$ cat src/rtl/prng_arbiter.sv
// Round-robin sequencer sharing one 12-bit LFSR between two requesters.
// Optional build macro PRNG_ARB_CTX_EN adds per-requester continuation context.
module prng_arbiter #(
  parameter int unsigned LEN_W = 8
) (
  input  logic               clk,
  input  logic               rst,
  input  logic [1:0]         req,
  input  logic [2*LEN_W-1:0] req_len,
  input  logic [1:0]         seed_wr,
  input  logic [11:0]        seed_in,
  output logic [1:0]         grant,
  output logic               out_valid,
  output logic [11:0]        out_data,
  input  logic               out_ready,
  output logic [1:0]         done,
  output logic               lfsr_load,
  output logic [11:0]        lfsr_seed,
  input  logic [11:0]        lfsr_num
);

  localparam int unsigned RW = 12;
  localparam logic [RW-1:0] SEED0_RST = 12'hACE;
  localparam logic [RW-1:0] SEED1_RST = 12'h5A5;

  typedef enum logic [1:0] {IDLE, LOAD, RUN, DONE} state_t;

  state_t            state, state_nxt;
  logic [1:0]        gnt;
  logic [LEN_W-1:0]  cnt;
  logic              last;
  logic [RW-1:0]     seed [2];
  logic [1:0]        pick;
  logic [LEN_W-1:0]  pick_len;
  logic [RW-1:0]     base;
  logic [RW-1:0]     start;
  logic              accept;

  // Round-robin pick: on a tie, favour the requester not granted last
  assign pick     = (req == 2'b11) ? (last ? 2'b01 : 2'b10) : req;
  assign pick_len = pick[1] ? req_len[2*LEN_W-1:LEN_W] : req_len[LEN_W-1:0];

`ifdef PRNG_ARB_CTX_EN
  logic [RW-1:0] ctx [2];

  // Context tracks the successor of each requester's last word; seed writes win
  always_ff @(posedge clk or posedge rst) begin
    if (rst) begin
      ctx[0] <= SEED0_RST;
      ctx[1] <= SEED1_RST;
    end else begin
      for (int unsigned i = 0; i < 2; i++) begin
        if (seed_wr[i]) begin
          ctx[i] <= seed_in;
        end else if (state == DONE && gnt[i]) begin
          ctx[i] <= lfsr_num;
        end
      end
    end
  end

  assign base = ctx[gnt[1]];
`else
  assign base = seed[gnt[1]];
`endif

  // All-zero is the LFSR lock-up state, so never load it
  assign start = (base == '0) ? RW'(1) : base;

  always_ff @(posedge clk or posedge rst) begin
    if (rst) begin
      seed[0] <= SEED0_RST;
      seed[1] <= SEED1_RST;
    end else begin
      for (int unsigned i = 0; i < 2; i++) begin
        if (seed_wr[i]) begin
          seed[i] <= seed_in;
        end
      end
    end
  end

  always_ff @(posedge clk or posedge rst) begin
    if (rst) begin
      state <= IDLE;
    end else begin
      state <= state_nxt;
    end
  end

  // Stalls reload the LFSR with its own output so the word holds steady
  always_comb begin
    state_nxt = state;
    accept    = 1'b0;
    out_valid = 1'b0;
    out_data  = '0;
    lfsr_load = 1'b0;
    lfsr_seed = '0;
    unique case (state)
      IDLE: begin
        if (|req) begin
          state_nxt = (pick_len == '0) ? DONE : LOAD;
        end
      end
      LOAD: begin
        lfsr_load = 1'b1;
        lfsr_seed = start;
        state_nxt = RUN;
      end
      RUN: begin
        out_valid = 1'b1;
        out_data  = lfsr_num;
        if (out_ready) begin
          accept = 1'b1;
          if (cnt == LEN_W'(1)) begin
            state_nxt = DONE;
          end
        end else begin
          lfsr_load = 1'b1;
          lfsr_seed = lfsr_num;
        end
      end
      DONE: begin
        state_nxt = IDLE;
      end
      default: begin
        state_nxt = IDLE;
      end
    endcase
  end

  // Grant, burst counter and round-robin history
  always_ff @(posedge clk or posedge rst) begin
    if (rst) begin
      gnt  <= '0;
      cnt  <= '0;
      last <= 1'b1;
    end else begin
      unique case (state)
        IDLE: begin
          gnt <= pick;
          cnt <= pick_len;
          if (|req) begin
            last <= pick[1];
          end
        end
        RUN: begin
          if (accept) begin
            cnt <= cnt - LEN_W'(1);
          end
        end
        DONE: begin
          gnt <= '0;
        end
        default: begin
        end
      endcase
    end
  end

  assign grant = gnt;
  assign done  = (state == DONE) ? gnt : 2'b00;

endmodule
$ cat config.mk
export PLATFORM = asap7
export DESIGN_NAME = prng_arbiter
export DESIGN_NICKNAME = d
export VERILOG_FILES = /design/src/rtl/prng_arbiter.sv
export SDC_FILE = /design/constraint.sdc
export NUM_CORES = 1
export LEC_CHECK = 0
export BUFFER_PORTS_ARGS = -buffer_cell BUFx2_ASAP7_75t_R
export CORE_UTILIZATION = 35
export CORNER = TC
export DETAILED_ROUTE_END_ITERATION = 8
export GPL_TIMING_DRIVEN = 0
export SKIP_LAST_GASP = 1
export SYNTH_ARGS = -nofsm -noshare
export SYNTH_HDL_FRONTEND = slang
export SYNTH_SLANG_ARGS = --single-unit
$ cat constraint.sdc
# times in ps, capacitances in fF
create_clock -name clk -period 290 [get_ports clk]
set_clock_uncertainty 20 [all_clocks]
set_input_delay 43.5 -clock clk [delete_from_list [all_inputs] [get_ports clk]]
set_output_delay 43.5 -clock clk [all_outputs]
set_load 1 [all_outputs]
==> run_results.csv, run 1 <==
group,metric,value,unit
outcome,status,"finished with violations",
outcome,violations,"setup timing",
pwr,powerDensity,16300,nW/um2
floorplanning,die_w,12.2,um
sta,relSlewSlack,0.772,
floorplanning,die-area,150,um2
worst_setup_path,worstSetupEndpointType,"output pin",
pwr,power.static_leakage,38.3,nW
clocking,clock_sinks,37,
routing,route.detailed.wl_per_inst,1.91,um
floorplanning,start_util,0.361,
yosys,yosysUniqueCellTypes,28,
worst_setup_path,worstPathRequired,227,ps
pwr,power_switching,0.000329,W
yosys,syn_area_per_cell,0.124,um2
routing,drtIter0Drc,99,
clocking,clock_latency,53,ps
global_route,grt_pass1_vias,3199,
place,dpl_worst_slack,-13.6,ps
pwr,p_int,0.000503,W
yosys,synth_area,36.6,um2
yosys,ys_seq_elements,37,
floorplanning,die_h,12.2,um
routing,antenna_left,0,
routing,first_pass_iters,4,
hold_path,hp-class,"in -> reg",
worst_setup_path,crit_arrival,292,ps
floorplanning,io_pins,77,
clocking,htreeDepth,2,
global_route,grt_use_m3,0.161,
cells_and_area,fillers,597,
cells_and_area,area_growth,39.9,%
global_route,grt_max_degree,25,
pwr,ir_worst_vdd,0.00463,V
routing,drc,0,
cells_and_area,n_antenna_cell,0,
clocking,cts-buffers-inserted,5,
pwr,p_clk_frac,0.094,
global_route,grtUsageTotal,0.0810,
sta,setup_viol,26,
pwr,switching_share,0.396,
floorplanning,num_rows,37,
sta,hold_viol_final,0,
place,hpwlAfterDp,732,um
sta,post-route-period-util,1.23,
place,gp_congestion,0.556,
run,cap_violations,0,
routing,routed_wl,987,um
clocking,clockBufferDepth,2,
yosys,seq_area_frac_synth,0.383,
cells_and_area,final_common_cell,"BUFx2",
worst_setup_path,critPathMaxFanout,5,
sta,setup_tns,-821,ps
sta,fin_ws,-65.7,ps
global_route,globalRoute.busiestLayer,"M2",
floorplanning,coreArea,101,um2
cells_and_area,post-route-util,0.505,
global_route,grt.overflow.total,0,
worst_setup_path,reg2reg_depth,7,
worst_setup_path,critPathKind,"reg -> out",
yosys,synth_cells,296,
sta,rsz0062_at_grt,"yes",
cells_and_area,nets,492,
clocking,cts_tree,"built",
hold_path,whs_path_depth,4,
yosys,yosys_warnings,1,
place,portBuffers,74,
clocking,cts-root-buf,"BUFx2",
global_route,globalRoutem2Util,0.185,
worst_setup_path,critical_path.startpoint_type,"flop",
pwr,pwr-share-comb,0.645,
pwr,power_frac_seq,0.261,
sta,finalCriticalPeriod,356,ps
sta,worst_pin_slew,72.9,ps
global_route,grt_pass1_wl,1540,um
sta,finalMaxSlewViolations,0,
global_route,grtUsagem4,0.0200,
sta,clock.fmax,2.81,GHz
cells_and_area,final_cell_mix,"BUFx2, INVx1, DFFASRHQNx1, TIEHIx1, NAND2x1",
clocking,cts.clk_slew.worst_paths,33,ps
cells_and_area,layout-drive-gt1-share,0.430,
routing,route.vias.total,3275,
routing,vias_per_cell,6.32,
-- what timing repair did --
action,4_1_cts,5_1_grt
setup buffers,10,4
pin swaps,6,4
setup endpoints to repair,27,28
gates resized for setup,40,26
hold endpoints to repair,32,1
cloned,2,1
hold buffers,15,1
-- final timing paths --
kind,from,to,slack (ps)
hold / removal,seed_in[6],seed[6]$_DFFE_PP0P_,1
setup reg to reg,state[0]$_DFFE_PP0P_,cnt[0]$_DFFE_PP0P_,17
hold reg to reg,cnt[7]$_DFFE_PP0P_,cnt[7]$_DFFE_PP0P_,47
min in group asynchronous,rst,seed[22]$_DFFE_PP0P_,12
max in group asynchronous,rst,last$_DFFE_PP1P_,149
setup / recovery,grant[1]$_DFFE_PP0P_,lfsr_seed[0],-66
-- through the flow --
stage                     cell area, um2  power, W  hold WS (ps)  instances
after global routing                51.2  0.000864         0.536        518
final                               51.2  0.000833          1.48        518
after detailed placement            46.1  0.000648          41.8        481
after global placement              45.7  0.000644          47.2        480
after CTS                           50.0  0.000790         0.886        513
after floorplan                     38.2  0.000541          34.3        332
-- flip-flops by register name, indices dropped and copies added, names as in the netlist --
name and cells:
cnt 8, seed 24, grant 2, last 1, state 2
-- cell type report --
cell class                      instances  area, um2  share of cell area
Clock buffer                            6      0.569              0.0111
Buffer                                 21       2.42              0.0472
Tie cell                               37       1.62              0.0316
Inverter                               50       2.38              0.0464
Timing Repair Buffer                  107       8.89               0.174
Multi-Input combinational cell        186       19.2               0.374
Tap cell                               74       2.16              0.0421
Sequential cell                        37       14.0               0.274
-- worst max-delay path, stage by stage, from the launching register on --
cell and delay (ps):
DFFASRHQNx1 66, BUFx12 33, INVx8 8, AND5x1 40
OA22x2 23, OA211x2 26, AO221x1 22, BUFx3 19
-- power groups by stage --
| stage | Sequential [W] | Clock [W] | Combinational, W |
|---|---|---|---|
| floorplan | 0.000216 | 0 | 0.000324 |
| global placement | 0.000222 | 0 | 0.000423 |
| detailed placement | 0.000222 | 0 | 0.000426 |
| CTS | 0.000217 | 0.0000797 | 0.000493 |
| global route | 0.000220 | 0.0000841 | 0.000560 |
| finish | 0.000217 | 0.0000783 | 0.000537 |
-- kinds of logic after synthesis --
family          after synthesis  synth area share
buf+inv                      72             0.112
flops                        37             0.383
simple gates                 95             0.235
compound gates               91             0.269
other cells                   1           0.00119
-- layer usage --
layer / part of all wire / wire, um / up-vias
M7: 0 / 0 / -
M6: 0 / 0 / 0
M5: 0.049 / 48 / 0
M4: 0.084 / 83 / 55
M3: 0.48 / 474 / 188
M2: 0.39 / 381 / 1767
M1: - / - / 1265
-- synthesized netlist by cell type --
master       number  area, um2
AO221x1           3      0.437
NOR2x1           16       1.40
BUFx3             1     0.0875
AO32x1           13       1.52
INVx1            49       2.14
AO21x1           24       2.10
OR2x2             2      0.175
OA211x2           6      0.700
AND4x1            5      0.510
OA21x2           32       3.27
OA22x2            2      0.292
OAI21x1           4      0.467
DFFASRHQNx1      37       14.0
AND3x1           19       1.66
NAND2x1          36       3.15
OAI22x1           1      0.146
AND2x2            6      0.525
AOI211x1          3      0.525
AOI22x1           1      0.146
OR3x1             1     0.0875
TIEHIx1           1     0.0437
AOI21x1           1      0.117
BUFx12f           1      0.262
INVx8             1      0.146
OR4x1             5      0.510
BUFx2            20       1.46
AND5x1            5      0.583
AO22x1            1      0.131
No activity file was read; power rests on OpenSTA's default activity.
==> run 2: changes to the inputs <==
Settings changed: MAX_ROUTING_LAYER from default to M5.
Clock period 290 ps to 316 ps, I/O delays scaled along.
==> run 2 against run 1 <==
The run still ends with setup timing unresolved. First-iteration DRC count is 15% lower. Final cell count is 2.5% lower. Clock-buffer cell count stayed put. Wire length is 2.2% lower. Combinational power is 16% lower. Flip-flop and latch count stayed put. Sequential power is 8% lower.
==> run_results.csv, run 2 (same netlist as run 1, synthesis figures left out) <==
group,metric,value,unit
cells_and_area,layout-drive-gt1-share,0.411,
clocking,cts-root-buf,"BUFx2",
cells_and_area,largest_reg_flops,24,
pwr,power_frac_seq,0.277,
routing,drc,0,
cells_and_area,final_common_cell,"BUFx2",
hold_path,whs_endpoint,"seed[20]$_DFFE_PP0P_",
sta,setup_viol,13,
sta,hold_viol_final,0,
worst_setup_path,r2r_slack,38,ps
floorplanning,die_w,12.2,um
hold_path,hp-start,"seed_in[8]",
routing,route.vias.total,3226,
clocking,clock_latency,53,ps
worst_setup_path,crit_chain,"BUFx12 -> INVx8 -> AND5x1 -> OA22x2 -> OA211x2 -> AO221x1 -> BUFx3",
sta,fin_ws,-43.8,ps
pwr,pwr-share-comb,0.622,
worst_setup_path,critPathMaxFanout,5,
global_route,grtUsageTotal,0.104,
pwr,power_switching,0.000293,W
floorplanning,num_rows,37,
sta,rsz0062_at_grt,"yes",
worst_setup_path,crit_arrival,292,ps
hold_path,whs_path_depth,4,
routing,drtIter0Drc,84,
outcome,violations,"setup timing",
clocking,clock_sinks,37,
worst_setup_path,critPathKind,"reg -> out",
place,gp_congestion,0.603,
worst_setup_path,reg2reg_depth,7,
pwr,p_int,0.000429,W
cells_and_area,area_growth,34.8,%
place,hpwlAfterDp,732,um
worst_setup_path,cp_top_family,"compound AO/OA/AOI/OAI gates",
global_route,grt_pass1_wl,1530,um
global_route,grt_max_degree,25,
pwr,switching_share,0.406,
worst_setup_path,worstPathRequired,249,ps
run,cap_violations,0,
pwr,ir_worst_vdd,0.00411,V
pwr,p_clk_frac,0.100,
floorplanning,io_pins,77,
worst_setup_path,crit_buf_inv,3,
worst_setup_path,cp_slowest_cell,"DFFASRHQNx1",
worst_setup_path,critical_path.startpoint_type,"flop",
outcome,status,"finished with violations",
worst_setup_path,max_stage_delay,66,ps
worst_setup_path,crit-reg2reg-launch,"state[0]$_DFFE_PP0P_",
sta,clock.fmax,2.78,GHz
global_route,grt.overflow.total,0,
place,portBuffers,74,
sta,post-route-period-util,1.14,
place,dpl_worst_slack,8.40,ps
clocking,htreeDepth,2,
routing,antenna_left,0,
worst_setup_path,worstSetupEndpointType,"output pin",
routing,vias_per_cell,6.39,
hold_path,hp-class,"in -> reg",
worst_setup_path,reg2reg_to,"cnt[0]$_DFFE_PP0P_",
cells_and_area,nets,479,
routing,routed_wl,965,um
routing,route.detailed.wl_per_inst,1.91,um
sta,relSlewSlack,0.772,
pwr,power.static_leakage,35.5,nW
cells_and_area,post-route-util,0.486,
floorplanning,die_h,12.2,um
sta,finalCriticalPeriod,360,ps
cells_and_area,top_register,"seed",
global_route,grt_pass1_vias,3111,
clocking,clockBufferDepth,2,
routing,first_pass_iters,3,
sta,worst_pin_slew,73.1,ps
pwr,powerDensity,14600,nW/um2
clocking,cts.clk_slew.worst_paths,34,ps
clocking,cts-buffers-inserted,5,
floorplanning,start_util,0.361,
cells_and_area,final_cell_mix,"BUFx2, INVx1, DFFASRHQNx1, TIEHIx1, NAND2x1",
clocking,cts_tree,"built",
floorplanning,die-area,150,um2
cells_and_area,reg_top3,"seed: 24 flops, cnt: 8 flops",
floorplanning,coreArea,101,um2
cells_and_area,n_antenna_cell,0,
sta,finalMaxSlewViolations,0,
-- run 2: area by class of cell --
type                    instances  area (um2)
plain buffers                  21        2.27
clock buffers                   6       0.569
fillers                       605        52.1
inverters                      50        2.36
multi-input cells             186        19.0
flip-flops and latches         37        14.0
well taps                      74        2.16
tie cells                      37        1.62
repair buffers                 94        7.38
-- run 2: stage by stage --
stage | setup TNS, ps | power, W | instances | cell area (um2) | hold WS [ps]
global placement | 0 | 0.000591 | 480 | 45.7 | 47.2
detailed placement | 0 | 0.000594 | 481 | 46.1 | 45.7
finish | -338 | 0.000722 | 505 | 49.3 | 2.44
floorplan | 0 | 0.000496 | 332 | 38.2 | 38.2
global route | -455 | 0.000751 | 505 | 49.3 | 0.370
CTS | -344 | 0.000709 | 498 | 48.6 | 0.610
-- run 2: worst max path at each step --
| stage | endpoint | cells past startpoint | from |
|---|---|---|---|
| finish | lfsr_seed[0] | 7 | grant[1]$_DFFE_PP0P_ |
| global route | lfsr_seed[0] | 7 | grant[1]$_DFFE_PP0P_ |
| CTS | lfsr_seed[0] | 6 | grant[1]$_DFFE_PP0P_ |
| detailed placement | lfsr_seed[0] | 7 | grant[1]$_DFFE_PP0P_ |
| global placement | lfsr_seed[0] | 7 | grant[1]$_DFFE_PP0P_ |
| floorplan | lfsr_seed[0] | 6 | grant[1]$_DFFE_PP0P_ |
-- run 2: what timing repair did --
| action | CTS | global route |
|---|---|---|
| setup buffers | 8 | 2 |
| setup endpoints to repair | 26 | 25 |
| hold buffers | 2 | 5 |
| pin swaps | 4 | 2 |
| gates cloned | 2 | 0 |
| resized for setup | 33 | 6 |
| endpoints found under the hold margin | 13 | 8 |
-- run 2: per-layer routing --
layer	share of wire	GRT usage	wire, um	vias up
M7	0	-	0	-
M6	0	-	0	0
M5	0.058	0.0326	56	0
M4	0.081	0.0182	78	58
M3	0.47	0.156	450	190
M2	0.39	0.185	380	1739
M1	-	-	-	1239
-- run 2: power groups by stage --
| stage | Combinational, W | Clock, W | Sequential (W) |
|---|---|---|---|
| global placement | 0.000388 | 0 | 0.000203 |
| CTS | 0.000436 | 0.0000732 | 0.000200 |
| floorplan | 0.000298 | 0 | 0.000198 |
| detailed placement | 0.000391 | 0 | 0.000204 |
| finish | 0.000449 | 0.0000725 | 0.000200 |
| global route | 0.000471 | 0.0000772 | 0.000203 |
-- run 2: worst min-delay path: stages --
cell,delay [ps]
BUFx2,15
INVx1,10
NAND2x1,8
OA21x2,16
==> run 3: changes to the inputs <==
Settings changed: CORE_ASPECT_RATIO from default to 1.4.
==> run 3 against run 2 <==
The flow still finishes with violations (setup timing). Non-clock buffer count shrank 4. Sequential power is essentially flat. First-iteration DRC count shrank 1.2%. Global-route usage grew 0.56 points. Die area grew 0.38%. Hold slack gained 0.55 ps. Wire length grew 6.1%. Core utilization grew 0.62 points. Setup slack lost 3.5 ps. Combinational power grew 7.6%. Design area grew 1.9%.
==> run_results.csv, run 3 (same netlist as run 1, synthesis figures left out) <==
group,metric,value,unit
outcome,status,"finished with violations",
outcome,violations,"setup timing",
cells_and_area,nets,475,
global_route,grt_pass1_vias,3174,
place,portBuffers,74,
worst_setup_path,r2r_slack,56,ps
place,hpwlAfterDp,775,um
place,dp_cells,495,
sta,worst_pin_slew,74.0,ps
clocking,cts_tree,"built",
cells_and_area,fillers,608,
worst_setup_path,worstPathRequired,249,ps
routing,vias_per_cell,6.28,
pwr,switching_share,0.396,
routing,route.vias.total,3242,
worst_setup_path,cp_top_family,"compound AO/OA/AOI/OAI gates",
place,dpl_worst_slack,8.45,ps
sta,finalMaxSlewViolations,0,
sta,clock.fmax,2.75,GHz
routing,drtIter0Drc,83,
cells_and_area,final_cells,516,
worst_setup_path,critical_path.startpoint_type,"flop",
pwr,p_int,0.000466,W
worst_setup_path,cp_slowest_cell,"DFFASRHQNx1",
floorplanning,coreArea,102,um2
clocking,clockBufferDepth,2,
pwr,power.static_leakage,36.9,nW
pwr,power_frac_seq,0.261,
cells_and_area,final_cell_mix,"BUFx2, INVx1, DFFASRHQNx1, TIEHIx1, NAND2x1",
worst_setup_path,critPathKind,"reg -> out",
cells_and_area,area_growth,37.3,%
clocking,htreeDepth,2,
sta,setup_viol,13,
clocking,clock_sinks,37,
run,cap_violations,0,
hold_path,hp-start,"seed_wr[0]",
floorplanning,start_util,0.359,
floorplanning,die_h,14.1,um
hold_path,whs_endpoint,"seed[21]$_DFFE_PP1P_",
global_route,grt_max_degree,26,
worst_setup_path,crit_chain,"BUFx12 -> INVx8 -> AND5x2 -> OA22x2 -> OA211x2 -> AO221x1 -> BUFx3",
cells_and_area,reg_top3,"seed: 24 flops, cnt: 8 flops",
sta,holdWs,2.99,ps
worst_setup_path,worstSetupEndpointType,"output pin",
sta,post-route-period-util,1.15,
worst_setup_path,max_stage_delay,61,ps
worst_setup_path,reg2reg_depth,6,
cells_and_area,n_antenna_cell,0,
worst_setup_path,crit_arrival,296,ps
sta,relSlewSlack,0.769,
cells_and_area,final_common_cell,"BUFx2",
routing,route.detailed.wl_per_inst,1.98,um
place,gp_congestion,0.598,
pwr,ir_worst_vdd,0.00360,V
worst_setup_path,reg2reg_to,"cnt[0]$_DFFE_PP0P_",
routing,drc,0,
cells_and_area,top_register,"seed",
routing,antenna_left,0,
pwr,power_switching,0.000305,W
global_route,grt_pass1_wl,1570,um
cells_and_area,largest_reg_flops,24,
sta,rsz0062_at_grt,"yes",
routing,routed_wl,1020,um
cells_and_area,layout-drive-gt1-share,0.409,
cells_and_area,post-route-util,0.493,
floorplanning,die_w,10.6,um
pwr,pwr-share-comb,0.626,
global_route,grtUsageTotal,0.110,
pwr,powerDensity,15300,nW/um2
clocking,cts-root-buf,"BUFx4",
sta,finalCriticalPeriod,363,ps
clocking,cts-buffers-inserted,5,
worst_setup_path,crit_buf_inv,3,
global_route,grt.overflow.total,0,
floorplanning,io_pins,77,
floorplanning,die-area,150,um2
routing,first_pass_iters,3,
clocking,clock_latency,56,ps
pwr,power.total,0.000771,W
hold_path,hp-class,"in -> reg",
worst_setup_path,crit-reg2reg-launch,"state[0]$_DFFE_PP0P_",
sta,fin_ws,-47.3,ps
hold_path,whs_path_depth,3,
clocking,cts.clk_slew.worst_paths,23,ps
sta,hold_viol_final,0,
pwr,p_clk_frac,0.113,
worst_setup_path,critPathMaxFanout,5,
floorplanning,num_rows,44,
[run 3: worst max path at each step]
stage	startpoint	end	slack, ps	cells after the start
after global routing	grant[1]$_DFFE_PP0P_	lfsr_seed[0]	-57	7
after global placement	grant[1]$_DFFE_PP0P_	lfsr_seed[0]	9	7
after detailed placement	grant[1]$_DFFE_PP0P_	lfsr_seed[0]	8	7
after floorplan	grant[1]$_DFFE_PP0P_	lfsr_seed[0]	40	6
final	grant[1]$_DFFE_PP0P_	lfsr_seed[0]	-47	7
after CTS	grant[1]$_DFFE_PP0P_	lfsr_seed[0]	-48	7
[run 3: area by class of cell]
type	count	area, um2	share of cell area
clock buffer	7	0.758	0.0151
inverter	50	2.35	0.0467
buffer	21	2.57	0.0511
timing repair buffer	90	7.38	0.147
tie	37	1.62	0.0322
sequential	37	14.0	0.279
tap	88	2.57	0.0511
multi-input combinational	186	19.0	0.378
[run 3: layer usage]
metal,vias up,GRT usage,wire length (um)
M1,1232,-,-
M4,48,0.0192,82
M2,1772,0.173,359
M7,-,-,0
M5,0,0.0267,41
M6,0,-,0
M3,190,0.188,541
[run 3: power groups by stage]
stage                     Sequential [W]   Clock, W  Combinational, W
after floorplan                 0.000198          0          0.000298
after global placement          0.000203          0          0.000391
after detailed placement        0.000203          0          0.000395
after CTS                       0.000200  0.0000883          0.000439
after global routing            0.000203  0.0000925          0.000504
final                           0.000201  0.0000870          0.000483
[run 3: through the flow]
step | setup TNS [ps] | cell area [um2]
2_1_floorplan | 0 | 38.2
3_3_place_gp | 0 | 46.1
3_5_place_dp | 0 | 46.5
4_1_cts | -287 | 48.9
5_1_grt | -424 | 50.3
6_report | -274 | 50.3
[run 3: tightest hold or removal path: stages]
cell and delay, ps:
BUFx2 22, NAND2x1 11, OA21x2 16
[run 3: repair_timing]
action                                 CTS  global route
setup endpoints to repair               26            24
gates cloned                             1             1
hold buffers                             2             0
gates resized for setup                 27            29
setup buffers                            6             5
pin swaps                                0             2
endpoints found under the hold margin   12             0
